This run uses the ASAP7 PDK with modified .lib files. The gates' delay, capacitance and power values were changed, so the results differ from those of the original ASAP7. The other PDK files (.lef, .gds, wire RC) are unchanged.

**src/rtl/apu_frame_sequencer.sv**
```systemverilog
`default_nettype none
// ============================================================================
// Module   : apu_frame_sequencer
// Brief    : Programmable frame-rate prescaler plus 8-step sequencer that
//            emits single-cycle length / sweep / envelope strobes.
// Revision : 1.0
// ============================================================================
module apu_frame_sequencer #(
    parameter int          W              = 13,
    parameter int unsigned DEFAULT_PERIOD = 8191
) (
    input  logic         clk,
    input  logic         rst_n,
    input  logic         en,
    input  logic         sync,
    input  logic [W-1:0] period,
    output logic [2:0]   step,
    output logic         frame_tick,
    output logic         length_tick,
    output logic         sweep_tick,
    output logic         env_tick
);

    localparam logic [W-1:0] c_DEF_PERIOD = W'(DEFAULT_PERIOD);

    logic [W-1:0] r_cnt;
    logic [W-1:0] r_per_q;
    logic [2:0]   r_step;
    logic         r_frame_tick;
    logic         r_length_tick;
    logic         r_sweep_tick;
    logic         r_env_tick;

    logic         w_terminal;

    assign w_terminal = (r_cnt == r_per_q);

    always_ff @(posedge clk or negedge rst_n) begin
        if (!rst_n) begin
            r_cnt         <= '0;
            r_per_q       <= c_DEF_PERIOD;
            r_step        <= 3'd0;
            r_frame_tick  <= 1'b0;
            r_length_tick <= 1'b0;
            r_sweep_tick  <= 1'b0;
            r_env_tick    <= 1'b0;
        end else begin
            r_frame_tick  <= 1'b0;
            r_length_tick <= 1'b0;
            r_sweep_tick  <= 1'b0;
            r_env_tick    <= 1'b0;
            if (sync) begin
                r_cnt   <= '0;
                r_step  <= 3'd0;
                r_per_q <= period;
            end else if (!en) begin
                // Counter and step freeze, but the period may be reprogrammed.
                r_per_q <= period;
            end else if (w_terminal) begin
                r_cnt         <= '0;
                r_step        <= r_step + 3'd1;
                r_per_q       <= period;
                r_frame_tick  <= 1'b1;
                // Strobes decode the step being left: L,-,L+S,-,L,-,L+S,E.
                r_length_tick <= ~r_step[0];
                r_sweep_tick  <= (r_step[1:0] == 2'b10);
                r_env_tick    <= (r_step == 3'd7);
            end else begin
                r_cnt <= r_cnt + {{(W-1){1'b0}}, 1'b1};
            end
        end
    end

    assign step        = r_step;
    assign frame_tick  = r_frame_tick;
    assign length_tick = r_length_tick;
    assign sweep_tick  = r_sweep_tick;
    assign env_tick    = r_env_tick;

endmodule
`default_nettype wire

```
**config.mk**
```make
export PLATFORM = asap7
export DESIGN_NAME = apu_frame_sequencer
export DESIGN_NICKNAME = d
export VERILOG_FILES = /design/src/rtl/apu_frame_sequencer.sv
export SDC_FILE = /design/constraint.sdc
export NUM_CORES = 1
export LEC_CHECK = 0
export BUFFER_PORTS_ARGS = -buffer_cell BUFx2_ASAP7_75t_R
export CAP_MARGIN = 25
export CORE_ASPECT_RATIO = 0.8
export CORE_MARGIN = 1
export CORE_UTILIZATION = 65
export CORNER = TC
export CTS_BUF_LIST = BUFx4_ASAP7_75t_R BUFx8_ASAP7_75t_R
export DETAILED_ROUTE_END_ITERATION = 8
export PLACE_DENSITY = 0.88
export RECOVER_POWER = 50
export SKIP_LAST_GASP = 1
export SLEW_MARGIN = 5
export SYNTH_ARGS = -nofsm -noshare
export SYNTH_HDL_FRONTEND = slang
export SYNTH_SLANG_ARGS = --single-unit
export TC_NLDM_LIB_FILES = /design/modified/asap7sc7p5t_AO_RVT_TT_nldm_211120.lib /design/modified/asap7sc7p5t_INVBUF_RVT_TT_nldm_220122.lib /design/modified/asap7sc7p5t_OA_RVT_TT_nldm_211120.lib /design/modified/asap7sc7p5t_SIMPLE_RVT_TT_nldm_211120.lib /design/modified/asap7sc7p5t_SEQ_RVT_TT_nldm_220123.lib
```
**constraint.sdc**
```tcl
# times in ps, capacitances in fF
create_clock -name clk -period 320 [get_ports clk]
set_input_delay 64 -clock clk [delete_from_list [all_inputs] [get_ports clk]]
set_output_delay 64 -clock clk [all_outputs]
set_load 0.5 [all_outputs]
```
**asap7_excerpts/config.mk**
```make
# From asap7/config.mk (excerpt)
# The design's config.mk overrides what is set with ?=.
export DONT_USE_CELLS          = *x1p*_ASAP7* *xp*_ASAP7*
export DONT_USE_CELLS          += SDF* ICG*
export IO_PLACER_H             ?= M4
export IO_PLACER_V             ?= M5
export PLACE_DENSITY ?= 0.60
export MIN_ROUTING_LAYER       ?= M2
export MIN_CLK_ROUTING_LAYER   ?= M4
export MAX_ROUTING_LAYER       ?= M7
```
**asap7_excerpts/tech.lef**
```lef
# From asap7/lef/asap7_tech_1x_201209.lef (excerpt)
LAYER M1
  TYPE ROUTING ;
  DIRECTION VERTICAL ;
  PITCH 0.036 ;
  WIDTH 0.018 ;
END M1
LAYER M2
  TYPE ROUTING ;
  DIRECTION HORIZONTAL ;
  WIDTH 0.018 ;
  PITCH 0.045 0.036 ;
END M2
LAYER M3
  TYPE ROUTING ;
  DIRECTION VERTICAL ;
  PITCH 0.036 ;
  WIDTH 0.018 ;
END M3
LAYER M4
  TYPE ROUTING ;
  DIRECTION HORIZONTAL ;
  PITCH 0.048 ;
  WIDTH 0.024 ;
END M4
LAYER M5
  TYPE ROUTING ;
  DIRECTION VERTICAL ;
  PITCH 0.048 ;
  WIDTH 0.024 ;
END M5
LAYER M6
  TYPE ROUTING ;
  DIRECTION HORIZONTAL ;
  PITCH 0.064 ;
  WIDTH 0.032 ;
END M6
LAYER M7
  TYPE ROUTING ;
  DIRECTION VERTICAL ;
  PITCH 0.064 ;
  WIDTH 0.032 ;
  TYPE ROUTING ;
  DIRECTION VERTICAL ;
END M7
# From asap7/lef/asap7sc7p5t_28_R_1x_220121a.lef (excerpt)
SITE asap7sc7p5t
  CLASS CORE ;
  SIZE 0.054 BY 0.270 ;
END asap7sc7p5t
```
**asap7_excerpts/setRC.tcl**
```tcl
# From asap7/setRC.tcl (excerpt)
# kohm/um and fF/um, for estimates until the routed wires are extracted.
set_layer_rc -layer M2 -resistance 4.62311E-02 -capacitance 1.84542E-01
set_layer_rc -layer M3 -resistance 3.63251E-02 -capacitance 1.53955E-01
set_layer_rc -layer M4 -resistance 2.03083E-02 -capacitance 1.89434E-01
set_layer_rc -layer M5 -resistance 1.93005E-02 -capacitance 1.71593E-01
set_layer_rc -layer M6 -resistance 1.18619E-02 -capacitance 1.76146E-01
set_layer_rc -layer M7 -resistance 1.25311E-02 -capacitance 1.47030E-01
set_wire_rc -signal -resistance 3.23151E-02 -capacitance 1.73323E-01
set_wire_rc -clock -resistance 5.13971E-02 -capacitance 1.44549E-01
```
**asap7_excerpts/modified/cells.lib**
```liberty
/* modified .lib: these are not the original PDK's values */
/* Excerpt of the modified library that the flow read. It holds, for a selection of cell families,
   the type with the most instances after synthesis (run 1). It also covers part of the worst setup
   path after synthesis (run 1). Some of that path's arcs have their delay table, with only the
   index points near the path's slews and loads. Where several tables fit an arc's edges, the
   slowest sets its delay; tables that set no delay on this path are left out. Further tables are
   examples, with their first few index points only. All files have the units and conditions of the
   first. Other cells, attributes and tables are omitted. */
/* /design/modified/asap7sc7p5t_AO_RVT_TT_nldm_211120.lib (modified) */
library (asap7sc7p5t_AO_RVT_TT_nldm_211120) {
  delay_model : table_lookup;
  capacitive_load_unit (1,ff);
  leakage_power_unit : "1pW";
  time_unit : "1ps";
  voltage_unit : "1V";
  nom_voltage : 0.7;
  lu_table_template (delay_template_7x7_x1) {
    variable_1 : input_net_transition;
    variable_2 : total_output_net_capacitance;
  }
  power_lut_template (power_template_7x7_x1) {
    variable_1 : input_transition_time;
    variable_2 : total_output_net_capacitance;
  }
  cell (AO22x2_ASAP7_75t_R) {
    area : 0.1458;
    leakage_power () {
      value : 146.261;
    }
    pin (Y) {
      direction : output;
      function : "(A1 * A2) + (B1 * B2)";
      timing () {
        related_pin : "A1";
        timing_sense : positive_unate;
        timing_type : combinational;
        cell_rise (delay_template_7x7_x1) {
          index_1 ("5, 10, 20");
          index_2 ("1.44, 2.88, 5.76");
          values ( \
            "15.7648, 18.4793, 23.115", \
            "16.6102, 19.3223, 23.9576", \
            "18.2914, 20.9995, 25.6348" \
          );
        }
      }
      internal_power () {
        related_pin : "B2";
        when : "(!A1 * !A2 * B1)";
        rise_power (power_template_7x7_x1) {
          index_1 ("5, 10, 20");
          index_2 ("1.44, 2.88, 5.76");
          values ( \
            "0.0916311, 0.0961092, 0.100623", \
            "0.0894944, 0.0936688, 0.0982262", \
            "0.084546, 0.0886254, 0.0927196" \
          );
        }
      }
    }
    pin (A1) {
      direction : input;
      capacitance : 0.47448;
    }
    pin (A2) {
      direction : input;
      capacitance : 0.519571;
    }
    pin (B1) {
      direction : input;
      capacitance : 0.507881;
    }
    pin (B2) {
      direction : input;
      capacitance : 0.543949;
    }
  }
}
/* /design/modified/asap7sc7p5t_INVBUF_RVT_TT_nldm_220122.lib (modified) */
library (asap7sc7p5t_INVBUF_RVT_TT_nldm_211120) {
  lu_table_template (delay_template_7x7_x1) {
    variable_1 : input_net_transition;
    variable_2 : total_output_net_capacitance;
  }
  cell (BUFx6f_ASAP7_75t_R) {
    area : 0.1458;
    leakage_power () {
      value : 315.139;
    }
    pin (Y) {
      direction : output;
      function : "A";
      timing () {
        related_pin : "A";
        timing_sense : positive_unate;
        timing_type : combinational;
        cell_rise (delay_template_7x7_x1) {
          index_1 ("5, 10, 20");
          index_2 ("2.88, 5.76, 11.52");
          values ( \
            "12.7793, 14.886, 18.5857", \
            "14.2853, 16.3877, 20.0926", \
            "17.1612, 19.255, 22.9446" \
          );
        }
      }
    }
    pin (A) {
      direction : input;
      capacitance : 1.33519;
    }
  }
  cell (INVx1_ASAP7_75t_R) {
    area : 0.04374;
    leakage_power () {
      value : 19.9519;
    }
    pin (Y) {
      direction : output;
      function : "!A";
      timing () {
        related_pin : "A";
        timing_sense : negative_unate;
        timing_type : combinational;
        cell_rise (delay_template_7x7_x1) {
          index_1 ("5, 10, 20");
          index_2 ("0.72, 1.44, 2.88");
          values ( \
            "6.07829, 8.6603, 13.7064", \
            "7.65544, 10.222, 15.2354", \
            "10.202, 13.4364, 18.6248" \
          );
        }
      }
    }
    pin (A) {
      direction : input;
      capacitance : 0.557935;
    }
  }
}
/* /design/modified/asap7sc7p5t_OA_RVT_TT_nldm_211120.lib (modified) */
library (asap7sc7p5t_OA_RVT_TT_nldm_211120) {
  lu_table_template (delay_template_7x7_x1) {
    variable_1 : input_net_transition;
    variable_2 : total_output_net_capacitance;
  }
  cell (OAI21x1_ASAP7_75t_R) {
    area : 0.11664;
    leakage_power () {
      value : 68.6416;
    }
    pin (Y) {
      direction : output;
      function : "(!A1 * !A2) + (!B)";
      timing () {
        related_pin : "A1";
        timing_sense : negative_unate;
        timing_type : combinational;
        cell_rise (delay_template_7x7_x1) {
          index_1 ("5, 10, 20");
          index_2 ("0.72, 1.44, 2.88");
          values ( \
            "6.61222, 8.4361, 12.0558", \
            "7.5831, 9.42528, 13.0678", \
            "9.59693, 11.5347, 15.19" \
          );
        }
      }
    }
    pin (A1) {
      direction : input;
      capacitance : 1.1124;
    }
    pin (A2) {
      direction : input;
      capacitance : 0.952497;
    }
    pin (B) {
      direction : input;
      capacitance : 1.25069;
    }
  }
}
/* /design/modified/asap7sc7p5t_SIMPLE_RVT_TT_nldm_211120.lib (modified) */
library (asap7sc7p5t_SIMPLE_RVT_TT_nldm_211120) {
  lu_table_template (delay_template_7x7_x1) {
    variable_1 : input_net_transition;
    variable_2 : total_output_net_capacitance;
  }
  power_lut_template (power_template_7x7_x1) {
    variable_1 : input_transition_time;
    variable_2 : total_output_net_capacitance;
  }
  cell (AND2x2_ASAP7_75t_R) {
    area : 0.08748;
    pin (Y) {
      direction : output;
      function : "(A * B)";
      timing () {
        related_pin : "B";
        timing_sense : positive_unate;
        timing_type : combinational;
        cell_rise (delay_template_7x7_x1) {
          index_1 ("5, 10");
          index_2 ("1.44, 2.88");
          values ( \
            "16.2854, 19.3197", \
            "17.6753, 20.7038" \
          );
        }
      }
    }
    pin (A) {
      direction : input;
      capacitance : 0.43016;
    }
    pin (B) {
      direction : input;
      capacitance : 0.468427;
    }
  }
  cell (AND3x1_ASAP7_75t_R) {
    area : 0.08748;
    leakage_power () {
      value : 67.5092;
    }
    pin (Y) {
      direction : output;
      function : "(A * B * C)";
    }
    pin (A) {
      direction : input;
      capacitance : 0.524882;
    }
    pin (B) {
      direction : input;
      capacitance : 0.492183;
    }
    pin (C) {
      direction : input;
      capacitance : 0.491538;
    }
  }
  cell (NAND2x1_ASAP7_75t_R) {
    area : 0.08748;
    leakage_power () {
      value : 61.1278;
    }
    pin (Y) {
      direction : output;
      function : "(!A) + (!B)";
      timing () {
        related_pin : "A";
        timing_sense : negative_unate;
        timing_type : combinational;
        cell_rise (delay_template_7x7_x1) {
          index_1 ("5, 10, 20");
          index_2 ("0.72, 1.44");
          values ( \
            "6.22626, 8.00478", \
            "7.2555, 9.0924", \
            "9.45042, 11.2527" \
          );
        }
      }
    }
    pin (A) {
      direction : input;
      capacitance : 1.0991;
    }
    pin (B) {
      direction : input;
      capacitance : 1.09927;
    }
  }
  cell (NOR2x1_ASAP7_75t_R) {
    area : 0.08748;
    leakage_power () {
      value : 32.8251;
    }
    pin (Y) {
      direction : output;
      function : "(!A * !B)";
      timing () {
        related_pin : "A";
        timing_sense : negative_unate;
        timing_type : combinational;
        cell_rise (delay_template_7x7_x1) {
          index_1 ("5, 10");
          index_2 ("0.72, 1.44, 2.88");
          values ( \
            "6.64724, 8.65669, 12.6153", \
            "7.72415, 9.74946, 13.7287" \
          );
        }
      }
    }
    pin (A) {
      direction : input;
      capacitance : 1.04141;
    }
    pin (B) {
      direction : input;
      capacitance : 1.05787;
    }
  }
  cell (OR4x1_ASAP7_75t_R) {
    area : 0.10206;
    leakage_power () {
      value : 72.8381;
    }
    pin (Y) {
      direction : output;
      function : "(A) + (B) + (C) + (D)";
    }
    pin (A) {
      direction : input;
      capacitance : 0.602137;
    }
    pin (B) {
      direction : input;
      capacitance : 0.557374;
    }
    pin (C) {
      direction : input;
      capacitance : 0.553255;
    }
    pin (D) {
      direction : input;
      capacitance : 0.572904;
    }
  }
  cell (OR5x1_ASAP7_75t_R) {
    area : 0.11664;
    pin (Y) {
      direction : output;
      function : "(A) + (B) + (C) + (D) + (E)";
      timing () {
        related_pin : "C";
        timing_sense : positive_unate;
        timing_type : combinational;
        cell_fall (delay_template_7x7_x1) {
          index_1 ("10, 20, 40");
          index_2 ("0.72, 1.44, 2.88");
          values ( \
            "31.7748, 35.0312, 40.2657", \
            "33.2365, 36.5031, 41.7432", \
            "36.0161, 39.3001, 44.5238" \
          );
        }
      }
    }
    pin (A) {
      direction : input;
      capacitance : 0.521828;
    }
    pin (B) {
      direction : input;
      capacitance : 0.474364;
    }
    pin (C) {
      direction : input;
      capacitance : 0.472686;
    }
    pin (D) {
      direction : input;
      capacitance : 0.473322;
    }
    pin (E) {
      direction : input;
      capacitance : 0.511003;
    }
  }
  cell (TIEHIx1_ASAP7_75t_R) {
    area : 0.04374;
    leakage_power () {
      value : 0.68393;
    }
    pin (H) {
      direction : output;
      function : "1";
    }
  }
  cell (XOR2x2_ASAP7_75t_R) {
    area : 0.16038;
    leakage_power () {
      value : 157.935;
    }
    pin (Y) {
      direction : output;
      function : "(A * !B) + (!A * B)";
      timing () {
        related_pin : "B";
        timing_sense : negative_unate;
        timing_type : combinational;
        when : "A";
        cell_rise (delay_template_7x7_x1) {
          index_1 ("10, 20");
          index_2 ("1.44, 2.88, 5.76");
          values ( \
            "26.0489, 28.9298, 33.8621", \
            "28.6819, 31.5624, 36.5094" \
          );
        }
      }
      internal_power () {
        related_pin : "B";
        when : "!A";
        rise_power (power_template_7x7_x1) {
          index_1 ("5, 10");
          index_2 ("1.44, 2.88");
          values ( \
            "0.194098, 0.200168", \
            "0.191351, 0.197756" \
          );
        }
      }
    }
    pin (A) {
      direction : input;
      capacitance : 1.15105;
    }
    pin (B) {
      direction : input;
      capacitance : 1.21504;
    }
  }
}
/* /design/modified/asap7sc7p5t_SEQ_RVT_TT_nldm_220123.lib (modified) */
library (asap7sc7p5t_SEQ_RVT_TT_nldm_220123) {
  lu_table_template (delay_template_7x7) {
    variable_1 : input_net_transition;
    variable_2 : total_output_net_capacitance;
  }
  power_lut_template (passive_power_template_7x1) {
    variable_1 : input_transition_time;
  }
  cell (DFFASRHQNx1_ASAP7_75t_R) {
    area : 0.37908;
    leakage_power () {
      value : 150.049;
    }
    pin (QN) {
      direction : output;
      function : "IQN";
      timing () {
        related_pin : "CLK";
        timing_sense : non_unate;
        timing_type : rising_edge;
        cell_fall (delay_template_7x7) {
          index_1 ("5, 10");
          index_2 ("1.44, 2.88, 5.76");
          values ( \
            "39.5304, 45.7069, 54.8388", \
            "40.7034, 46.8829, 56.0147" \
          );
        }
      }
    }
    pin (CLK) {
      direction : input;
      capacitance : 0.573995;
      internal_power () {
        when : "(!D * !RESETN * !SETN * !QN)";
        rise_power (passive_power_template_7x1) {
          index_1 ("5, 10");
          values ( \
            "0.242983, 0.240338" \
          );
        }
      }
    }
    pin (D) {
      direction : input;
      capacitance : 0.696482;
    }
    pin (RESETN) {
      direction : input;
      capacitance : 0.91734;
    }
    pin (SETN) {
      direction : input;
      capacitance : 1.33852;
    }
    ff (IQN,IQNN) {
      clear : "!SETN";
      clocked_on : "CLK";
      next_state : "!D";
      preset : "!RESETN";
    }
  }
}
```
(results with the modified .lib)
; ---- Cells and area after synthesis (run 1), for the excerpt's cell types
[synth_cell_usage]
columns = cell, count, area_um2
row1 = DFFASRHQNx1, 33, 12.510
row2 = NOR2x1, 15, 1.312
row3 = XOR2x2, 12, 1.925
row4 = AND3x1, 12, 1.050
row5 = INVx1, 12, 0.525
row6 = NAND2x1, 11, 0.962
row7 = AO22x2, 10, 1.458
row8 = OR4x1, 8, 0.816
row9 = AND2x2, 7, 0.612
row10 = OR5x1, 5, 0.583
row11 = BUFx6f, 4, 0.583
row12 = OAI21x1, 2, 0.233
row13 = TIEHIx1, 1, 0.044
row14 = types not in the excerpt (16), 43, 5.176
row15 = all cells, 175, 27.789

; ---- Cell delays on the worst setup path before layout (run 1)
; No wires, ideal clock.
[synth_launch]
path_kind = register -> register
launch_clock_arrival_ps = 0.0
[synth_path_arcs]
columns = cell, arc, edges, in_slew_ps, output_load_fF, arc_delay_ps
row1 = DFFASRHQNx1, CLK -> QN, rise -> fall, 0.0, 5.01, 51.3
row2 = OR5x1, C -> Y, fall -> fall, 35.1, 2.14, 41.2
row3 = OR3x1, B -> Y, fall -> fall, 19.1, 3.24, 29.9
row4 = OR4x1, D -> Y, fall -> fall, 20.4, 1.69, 32.3
row5 = XOR2x2, B -> Y, fall -> rise, 15.1, 0.47, 25.4
row6 = AND2x2, B -> Y, rise -> rise, 6.8, 0.70, 15.2
[synth_path_end]
t_arrival_ps = 195.3
t_required_ps = 307.4
path_slack_ps = 112.1

(results with the modified .lib)
==> qor.csv, run 1 <==
metric,value,unit
# diodes,0,
Placement Setup Slack,73.1,ps
worst setup slack after layout,65.1,ps
Peak supply drop,2230,µV
share of the clock period used by the worst path,79.7,%
total of buffers placed on input and output ports,23,
arrival time of data at the critical path endpoint,290,ps
dominant combinational cell family by area after synthesis,simple AND/OR/NAND/NOR gates,
nets@finish,245,
Worst Hold Class,in2reg,
setup repair after global routing missed its margin,no,
Die Y,7.85,µm
cell at the root of the clock tree,BUFx4,
setup tns final,0,ps
initial drt markers,24,
core area,41.0,µm²
Hold Fails Final Rpt,0,
max-slew violation count,0,
wire length of the first global-routing pass,746,µm
number of global-route vias before repair,1700,
worst-case headroom to the max-slew limit,48.3,%
GR Util All Layers,8.11,%
outcome,"complete, no violations",
fill cell instance count of the final layout,199,
fraction of final layout cells with drive strength greater than 1,33.3,%
Static Leak,12.6,nW
H-tree depth reported by CTS,2,
detailed-placement wirelength estimate,355,µm
number of buffers created by CTS,5,
time the final worst path needs with I/O delays and setup,255,ps
final standard cell count with taps included and fillers excluded,270,
complex-gate fraction of the synthesized area,8.55,%
TritonCTS clock tree,built,
Hold Buf Count CTS,0,
post_cts resized,0,
Final setup violation count,0,
Final Hold Slack,32.2,ps
Setup Skew,3.06,ps
Vias per Instance,6.84,
achievable frequency,3.92,GHz
number of placed cells counting well taps,263,
largest fanout on the critical path,18,
Vias,1847,
clock latency reported for the late side of the worst-skew pair,48,ps
total detailed-routing wirelength,460,µm
first-pass iteration count of the detailed router,4,
combined area of all synthesized cells,27.8,µm²
number of buffers on the longest clock path,2,
Setup CP Type,reg2reg,
overall die area,73.1,µm²
sequential fraction of the synthesis area,45.0,%
Synth warnings,1,
largest net degree at the start of global routing,34,
total congestion overflow after global routing,0,
number of max-cap violations,0,
final core utilization,77.2,%
number of DRC violations after detailed routing,0,
initial core utilization,67.7,%
Adder-Cell Fraction of Synth Area,0,%
simple logic cell fraction of the synthesized area,26.8,%
# clock sinks,33,
data required time at the worst endpoint,355,ps
count of different cell masters after synthesis,29,
CP endpoint kind,register,
Clock transition at path regs,19,ps
Syn Inst Count,175,
startpoint type of the worst setup path,register,
transition time at the pin with the least slew margin,165,ps
register bit count reported by yosys,33,
total number of placement rows,21,
total setup buffers inserted after CTS,0,
P per Cell Area,5710,nW/µm²
top-level I/O count,24,
die span in x,9.31,µm
count of nets left with antenna violations after detail routing,0,
gpl congestion,0.524,
syn_area_per_cell,0.159,µm²
area share of xor/xnor cells in the synthesized design,14.0,%
relative area change from synthesis to final layout,14.0,%
wire length per cell,1.70,µm
==> critical path, stage by stage (launching register included) <==
cell	delay (ps)
DFFASRHQNx1	69
XOR2x2	31
OR4x1	27
OR4x1	59
NAND2x2	28
AO22x2	21
==> path summary, 6_finish.rpt <==
kind                            from         end  slack (ps)  cells past startpoint
setup / recovery            r_cnt[0]  r_per_q[6]          65                      5
hold / removal             period[0]  r_per_q[0]          32                      2
setup reg to reg            r_cnt[0]  r_per_q[6]          65                      5
hold reg to reg              step[2]    env_tick          53                      2
max in group asynchronous      rst_n  r_per_q[8]         209                      1
min in group asynchronous      rst_n     step[0]          56                      1
==> Yosys cell counts (all sizes together) <==
cell type  instances  share of area [%]
BUF                9                3.7
AO22              11                5.7
AND4               4                1.5
DFFASRHQN         33                 45
NAND2             12                4.0
AO32               1               0.42
AO21               5                1.6
AND2               7                2.2
NOR3               1               0.58
NOR2              15                4.7
OR2                3               0.94
OR5                5                2.1
TIEHI              1               0.16
OR4                8                2.9
AND5               1                1.0
OR3                6                1.9
OAI21              2               0.84
AND3              15                4.9
XOR2              13                7.6
INV               12                1.9
XNOR2             11                6.4
==> placed cells by master, fill, tap and decap left out, types with 6 or more instances in the layout <==
cell type    instances
OR4x1                8
NOR2x1              15
AND3x1              12
AO22x2              10
AND2x2               7
OR3x1                6
TIEHIx1             33
XOR2x2              12
DFFASRHQNx1         33
XNOR2x2             10
BUFx2               23
NAND2x1             11
INVx1               13
==> kinds of logic (layout without fill, tap and decap cells) <==
kind of cell    Yosys count  in the layout
compound gates           19             19
xor+xnor                 24             24
flops                    33             33
other cells               1             33
buf+inv                  21             42
simple gates             77             77
==> layer usage <==
metal / routed length, µm / global-route usage, %
M2: 162 / 16.5
M3: 233 / 17.4
M4: 52 / 3.84
M5: 11 / 2.08
M6: 0 / 0
M7: 0 / 0
==> state kept, by name (all words and copies together) (netlist names) <==
| name | flops |
|---|---|
| sweep_tick | 1 |
| r_per_q | 13 |
| frame_tick | 1 |
| env_tick | 1 |
| r_cnt | 13 |
| length_tick | 1 |
| step | 3 |
==> area by class of cell <==
cell class	count	area, µm²	area share [%]
Multi-Input combinational cell	120	13.7	43.2
Sequential cell	33	12.5	39.5
Timing Repair Buffer	23	1.68	5.29
Tie cell	33	1.44	4.56
Tap cell	42	1.22	3.87
Inverter	12	0.525	1.66
Clock buffer	5	0.510	1.61
Clock inverter	2	0.102	0.322
==> where the power goes <==
group / switching (W) / internal (W) / total (W) / leakage, nW
Sequential: 0.00000777 / 0.0000766 / 0.0000844 / 2.67
Clock: 0.0000437 / 0.0000193 / 0.0000630 / 0.490
Combinational: 0.0000182 / 0.0000155 / 0.0000337 / 9.46
==> per-stage QoR <==
stage | area (µm²) | power [W]
after floorplan | 29.2 | 0.000112
after global placement | 31.1 | 0.000119
after detailed placement | 31.1 | 0.000120
after CTS | 31.7 | 0.000181
after global routing | 31.7 | 0.000187
final | 31.7 | 0.000181
(Power assumes the default switching activity.)
==> run 2, diff against run 1 <==
CORE_UTILIZATION = 54   (was 65)
PLACE_DENSITY = 0.78   (was 0.88)
clock period = 220 ps   (was 320 ps; I/O delays follow)
(results with the modified .lib)
==> run 2 against run 1 <==
Against the previous run: count of clock-buffer cells in the layout did not move; first-iteration DRC count rose by 8.3%; clock skew rose by 0.34 ps; utilization fell by 10 points; via count fell by 0.11%; sequential power rose by 43%.
==> qor.csv, run 2 (synthesis results as in run 1) <==
metric,value,unit
outcome,"complete, no violations",
relative area change from synthesis to final layout,20.0,%
setup repair after global routing missed its margin,yes,
final core utilization,67.2,%
die span in x,10.0,µm
Static Leak,15.3,nW
overall die area,84.3,µm²
# clock sinks,33,
wire length of the first global-routing pass,795,µm
detailed-placement wirelength estimate,381,µm
worst-path cell chain,BUFx3 -> XNOR2x2 -> AND4x1 -> AND5x2 -> AO21x1 -> AND3x2,
slowest cell on the critical path,DFFASRHQNx1,
Peak supply drop,2930,µV
fraction of final layout cells with drive strength greater than 1,38.3,%
H-tree depth reported by CTS,2,
largest net degree at the start of global routing,34,
GR Util All Layers,7.54,%
sum of routed wire segments on M2,196,µm
Die Y,8.42,µm
DR top layer,M5,
total detailed-routing wirelength,482,µm
achievable frequency,4.62,GHz
Final Hold Slack,13.0,ps
CP endpoint kind,register,
Final setup violation count,0,
number of buffers on the longest clock path,2,
number of global-route vias before repair,1741,
Setup CP Type,reg2reg,
Worst Hold Class,in2reg,
data required time at the worst endpoint,255,ps
routed length on M3,230,µm
Vias,1845,
Clock transition at path regs,19,ps
P per Cell Area,7990,nW/µm²
number of max-cap violations,0,
startpoint type of the worst setup path,register,
cell at the root of the clock tree,BUFx4,
wire length per cell,1.67,µm
total congestion overflow after global routing,0,
worst-case headroom to the max-slew limit,47.7,%
Setup Skew,3.40,ps
fill cell instance count of the final layout,269,
total number of placement rows,23,
# diodes,0,
first-pass iteration count of the detailed router,5,
transition time at the pin with the least slew margin,167,ps
number of buffers created by CTS,5,
count of nets left with antenna violations after detail routing,0,
share of the clock period used by the worst path,98.3,%
time the final worst path needs with I/O delays and setup,216,ps
top-level I/O count,24,
clock latency reported for the late side of the worst-skew pair,48,ps
core area,49.6,µm²
arrival time of data at the critical path endpoint,251,ps
initial core utilization,56.0,%
number of DRC violations after detailed routing,0,
Hold Fails Final Rpt,0,
largest fanout on the critical path,4,
highest-count cells in the layout ignoring fill and taps,"DFFASRHQNx1, TIEHIx1, BUFx2, NOR2x1, INVx1",
TritonCTS clock tree,built,
gpl congestion,0.542,
routed length on M4,39,µm
total of buffers placed on input and output ports,23,
Vias per Instance,6.38,
max-slew violation count,0,
nets@finish,260,
initial drt markers,26,
highest cell delay on the worst timing path,52,ps
==> run 2: cell count changes in the layout (fill, tap and decap cells not counted), sizes merged <==
| cell | previous run | this run |
|---|---|---|
| BUF | 28 | 43 |
==> run 2: path summary, 6_finish.rpt <==
kind	start	end	slack, ps	cells after the start
min in group asynchronous	rst_n	r_cnt[10]	49	2
setup reg to reg	r_cnt[5]	step[2]	4	6
max in group asynchronous	rst_n	r_per_q[8]	112	2
hold / removal	period[2]	r_per_q[2]	13	2
hold reg to reg	step[2]	env_tick	53	2
setup / recovery	r_cnt[5]	step[2]	4	6
==> run 2: timing repair <==
action | in CTS | in global routing
setup buffers | 0 | 1
resized for setup | 0 | 2
endpoints found under the setup margin | 0 | 12
hold buffers | 0 | 0
==> run 2: critical path: cells and delay by family, from the launching register on <==
family                    cells  cell delay, ps
xor gates and xnor gates      1              21
AOI/OAI and AO/OA             1              16
DFF                           1              52
buffers and inverters         1              22
and+or+nand+nor               3              93
==> run 2: per-layer routing <==
metal / vias to the layer above / global-route usage (%)
M5: 0 / 2.35
M4: 19 / 2.48
M6: 0 / 0
M3: 111 / 14.1
M1: 697 / -
M7: - / 0
M2: 1018 / 18.2
==> run 2: power breakdown <==
| part | internal [W] | leakage, nW | switching, W |
|---|---|---|---|
| clock | 0.0000281 | 0.490 | 0.0000646 |
| sequential | 0.000111 | 2.67 | 0.00000929 |
| combinational | 0.0000238 | 12.1 | 0.0000291 |
==> run 2: metrics by stage <==
stage / setup TNS, ps / instances / cell area, µm² / power (W) / setup slack [ps]
global route: -0.616 / 289 / 33.3 / 0.000275 / -0.616
global placement: 0 / 281 / 32.6 / 0.000176 / 3.79
floorplan: 0 / 207 / 29.2 / 0.000163 / 12.1
CTS: 0 / 288 / 33.3 / 0.000268 / 0.362
finish: 0 / 289 / 33.3 / 0.000266 / 3.67
detailed placement: 0 / 281 / 32.6 / 0.000176 / 3.54
==> run 2: final cells by class <==
class	instances	area [µm²]	share of cell area (%)
clock buffers	5	0.510	1.53
flip-flops and latches	33	12.5	37.5
inverters	12	0.525	1.57
repair buffers	38	3.15	9.44
clock inverters	2	0.102	0.306
multi-input cells	120	13.8	41.3
tie cells	33	1.44	4.33
well taps	46	1.34	4.02
==> run 3, diff against run 2 <==
CORE_UTILIZATION = 60   (was 54)
PLACE_DENSITY = 0.82   (was 0.78)
clock period = 210 ps   (was 220 ps; I/O delays follow)
(results with the modified .lib)
==> run 3 against run 2 <==
Against the previous run: count of clock-buffer cells in the layout did not move; via count grew 3.6%; worst hold slack got worse by 5.9 ps; sequential share of layout area down 0.58 points; die area fell by 7.9%; critical endpoint unchanged; highest routed layer unchanged.
==> qor.csv, run 3 (synthesis results as in run 1) <==
metric,value,unit
outcome,"complete, no violations",
worst-case headroom to the max-slew limit,63.9,%
time the final worst path needs with I/O delays and setup,208,ps
overall die area,77.7,µm²
total number of placement rows,22,
initial drt markers,32,
initial core utilization,61.9,%
TritonCTS clock tree,built,
proportion of power drawn by flip-flops and latches,45.0,%
# diodes,0,
routed length on M3,247,µm
CP endpoint kind,register,
internal power,0.000172,W
post-route standard cell area excluding fillers,33.9,µm²
Final setup violation count,0,
# clock sinks,33,
startpoint type of the worst setup path,register,
wire length per cell,1.72,µm
switching power as a share of total power,38.9,%
Die Y,8.09,µm
number of buffers on the longest clock path,2,
Hold Buf Count CTS,0,
first-pass iteration count of the detailed router,4,
DR top layer,M5,
setup tns final,0,ps
wire length of the first global-routing pass,829,µm
largest net degree at the start of global routing,24,
share of the clock period used by the worst path,99.0,%
number of max-cap violations,0,
fraction of final layout cells with drive strength greater than 1,40.2,%
nets@finish,268,
max-slew violation count,0,
top-level I/O count,24,
number of DRC violations after detailed routing,0,
NetSw,0.000110,W
instance area after placement,32.5,µm²
core area,44.9,µm²
sum of routed wire segments on M2,181,µm
Clock transition at path regs,19,ps
count of nets left with antenna violations after detail routing,0,
total power consumption of the routed design,0.000282,W
detailed-placement wirelength estimate,388,µm
final standard cell count with taps included and fillers excluded,295,
total of buffers placed on input and output ports,23,
worst setup slack after layout,2.14,ps
Vias per Instance,6.48,
transition time at the pin with the least slew margin,116,ps
worst reg-to-reg setup slack,2,ps
gpl congestion,0.534,
Placement Setup Slack,-1.25,ps
total detailed-routing wirelength,508,µm
part of the power in combinational logic,20.4,%
Setup Skew,3.09,ps
depth of the most critical reg-to-reg path,6,
clock latency reported for the late side of the worst-skew pair,49,ps
largest fanout on the critical path,4,
GR Util All Layers,8.66,%
relative area change from synthesis to final layout,21.9,%
die span in x,9.61,µm
arrival time of data at the critical path endpoint,245,ps
number of buffers created by CTS,5,
Hold Fails Final Rpt,0,
slowest cell on the critical path,DFFASRHQNx1,
H-tree depth reported by CTS,2,
Static Leak,16.0,nW
routed length on M4,59,µm
total congestion overflow after global routing,0,
P per Cell Area,8340,nW/µm²
highest cell delay on the worst timing path,45,ps
cell at the root of the clock tree,BUFx4,
data required time at the worst endpoint,247,ps
Peak supply drop,2950,µV
achievable frequency,4.81,GHz
number of global-route vias before repair,1770,
Worst Hold Class,in2async,
setup repair after global routing missed its margin,yes,
Setup CP Type,reg2reg,
portion of total power attributed to the clock network,34.7,%
number of placed cells counting well taps,279,
worst-path cell chain,BUFx3 -> XNOR2x1 -> AND4x1 -> AND5x2 -> AO21x1 -> AND3x2,
highest-count cells in the layout ignoring fill and taps,"DFFASRHQNx1, TIEHIx1, BUFx2, BUFx3, NOR2x1",
Vias,1911,
run 3: final timing paths:
check / startpoint / to
min in group clk: period[8] / r_per_q[8]
max: r_cnt[0] / step[2]
min reg2reg: step[2] / env_tick
min: rst_n / r_per_q[4]
max reg2reg: r_cnt[0] / step[2]
max in group asynchronous: rst_n / r_per_q[6]
run 3: cell type report:
class / instances / area [µm²]
flip-flops and latches: 33 / 12.5
multi-input cells: 120 / 13.8
clock buffers: 5 / 0.510
clock inverters: 2 / 0.102
well taps: 44 / 1.28
inverters: 12 / 0.525
fillers: 225 / 11.0
tie cells: 33 / 1.44
repair buffers: 46 / 3.73
run 3: power groups by stage:
stage | Sequential (W) | Combinational (W) | Clock (W)
after global placement | 0.000130 | 0.0000545 | 0
after global routing | 0.000128 | 0.0000605 | 0.000103
after CTS | 0.000127 | 0.0000559 | 0.0000976
after floorplan | 0.000129 | 0.0000421 | 0
after detailed placement | 0.000130 | 0.0000558 | 0
final | 0.000127 | 0.0000576 | 0.0000979
run 3: per-stage QoR:
stage | util (%) | hold slack, ps
final | 75.4 | 7.12
after global routing | 75.4 | 6.16
after CTS | 74.0 | 8.77
after detailed placement | 72.4 | 53.8
after global placement | 72.4 | 51.8
after floorplan | - | 23.9
run 3: what timing repair did:
item | CTS | global route
gates resized for setup | 1 | 1
setup buffers | 1 | 8
setup endpoints to repair | 5 | 10
pin swaps | 1 | 4
gates cloned | 0 | 0
run 3: routing by layer:
metal,up-vias,GRT usage [%]
M3,140,16.0
M5,0,3.01
M7,-,0
M2,1036,19.6
M1,713,-
M6,0,0
M4,22,4.35
run 3: worst max-delay path, delay by kind of cell, from the launching register on:
kind / cells / cell delay [ps]
buffers and inverters: 1 / 21
AOI/OAI and AO/OA: 1 / 16
DFF: 1 / 45
xor gates and xnor gates: 1 / 16
and+or+nand+nor: 3 / 96
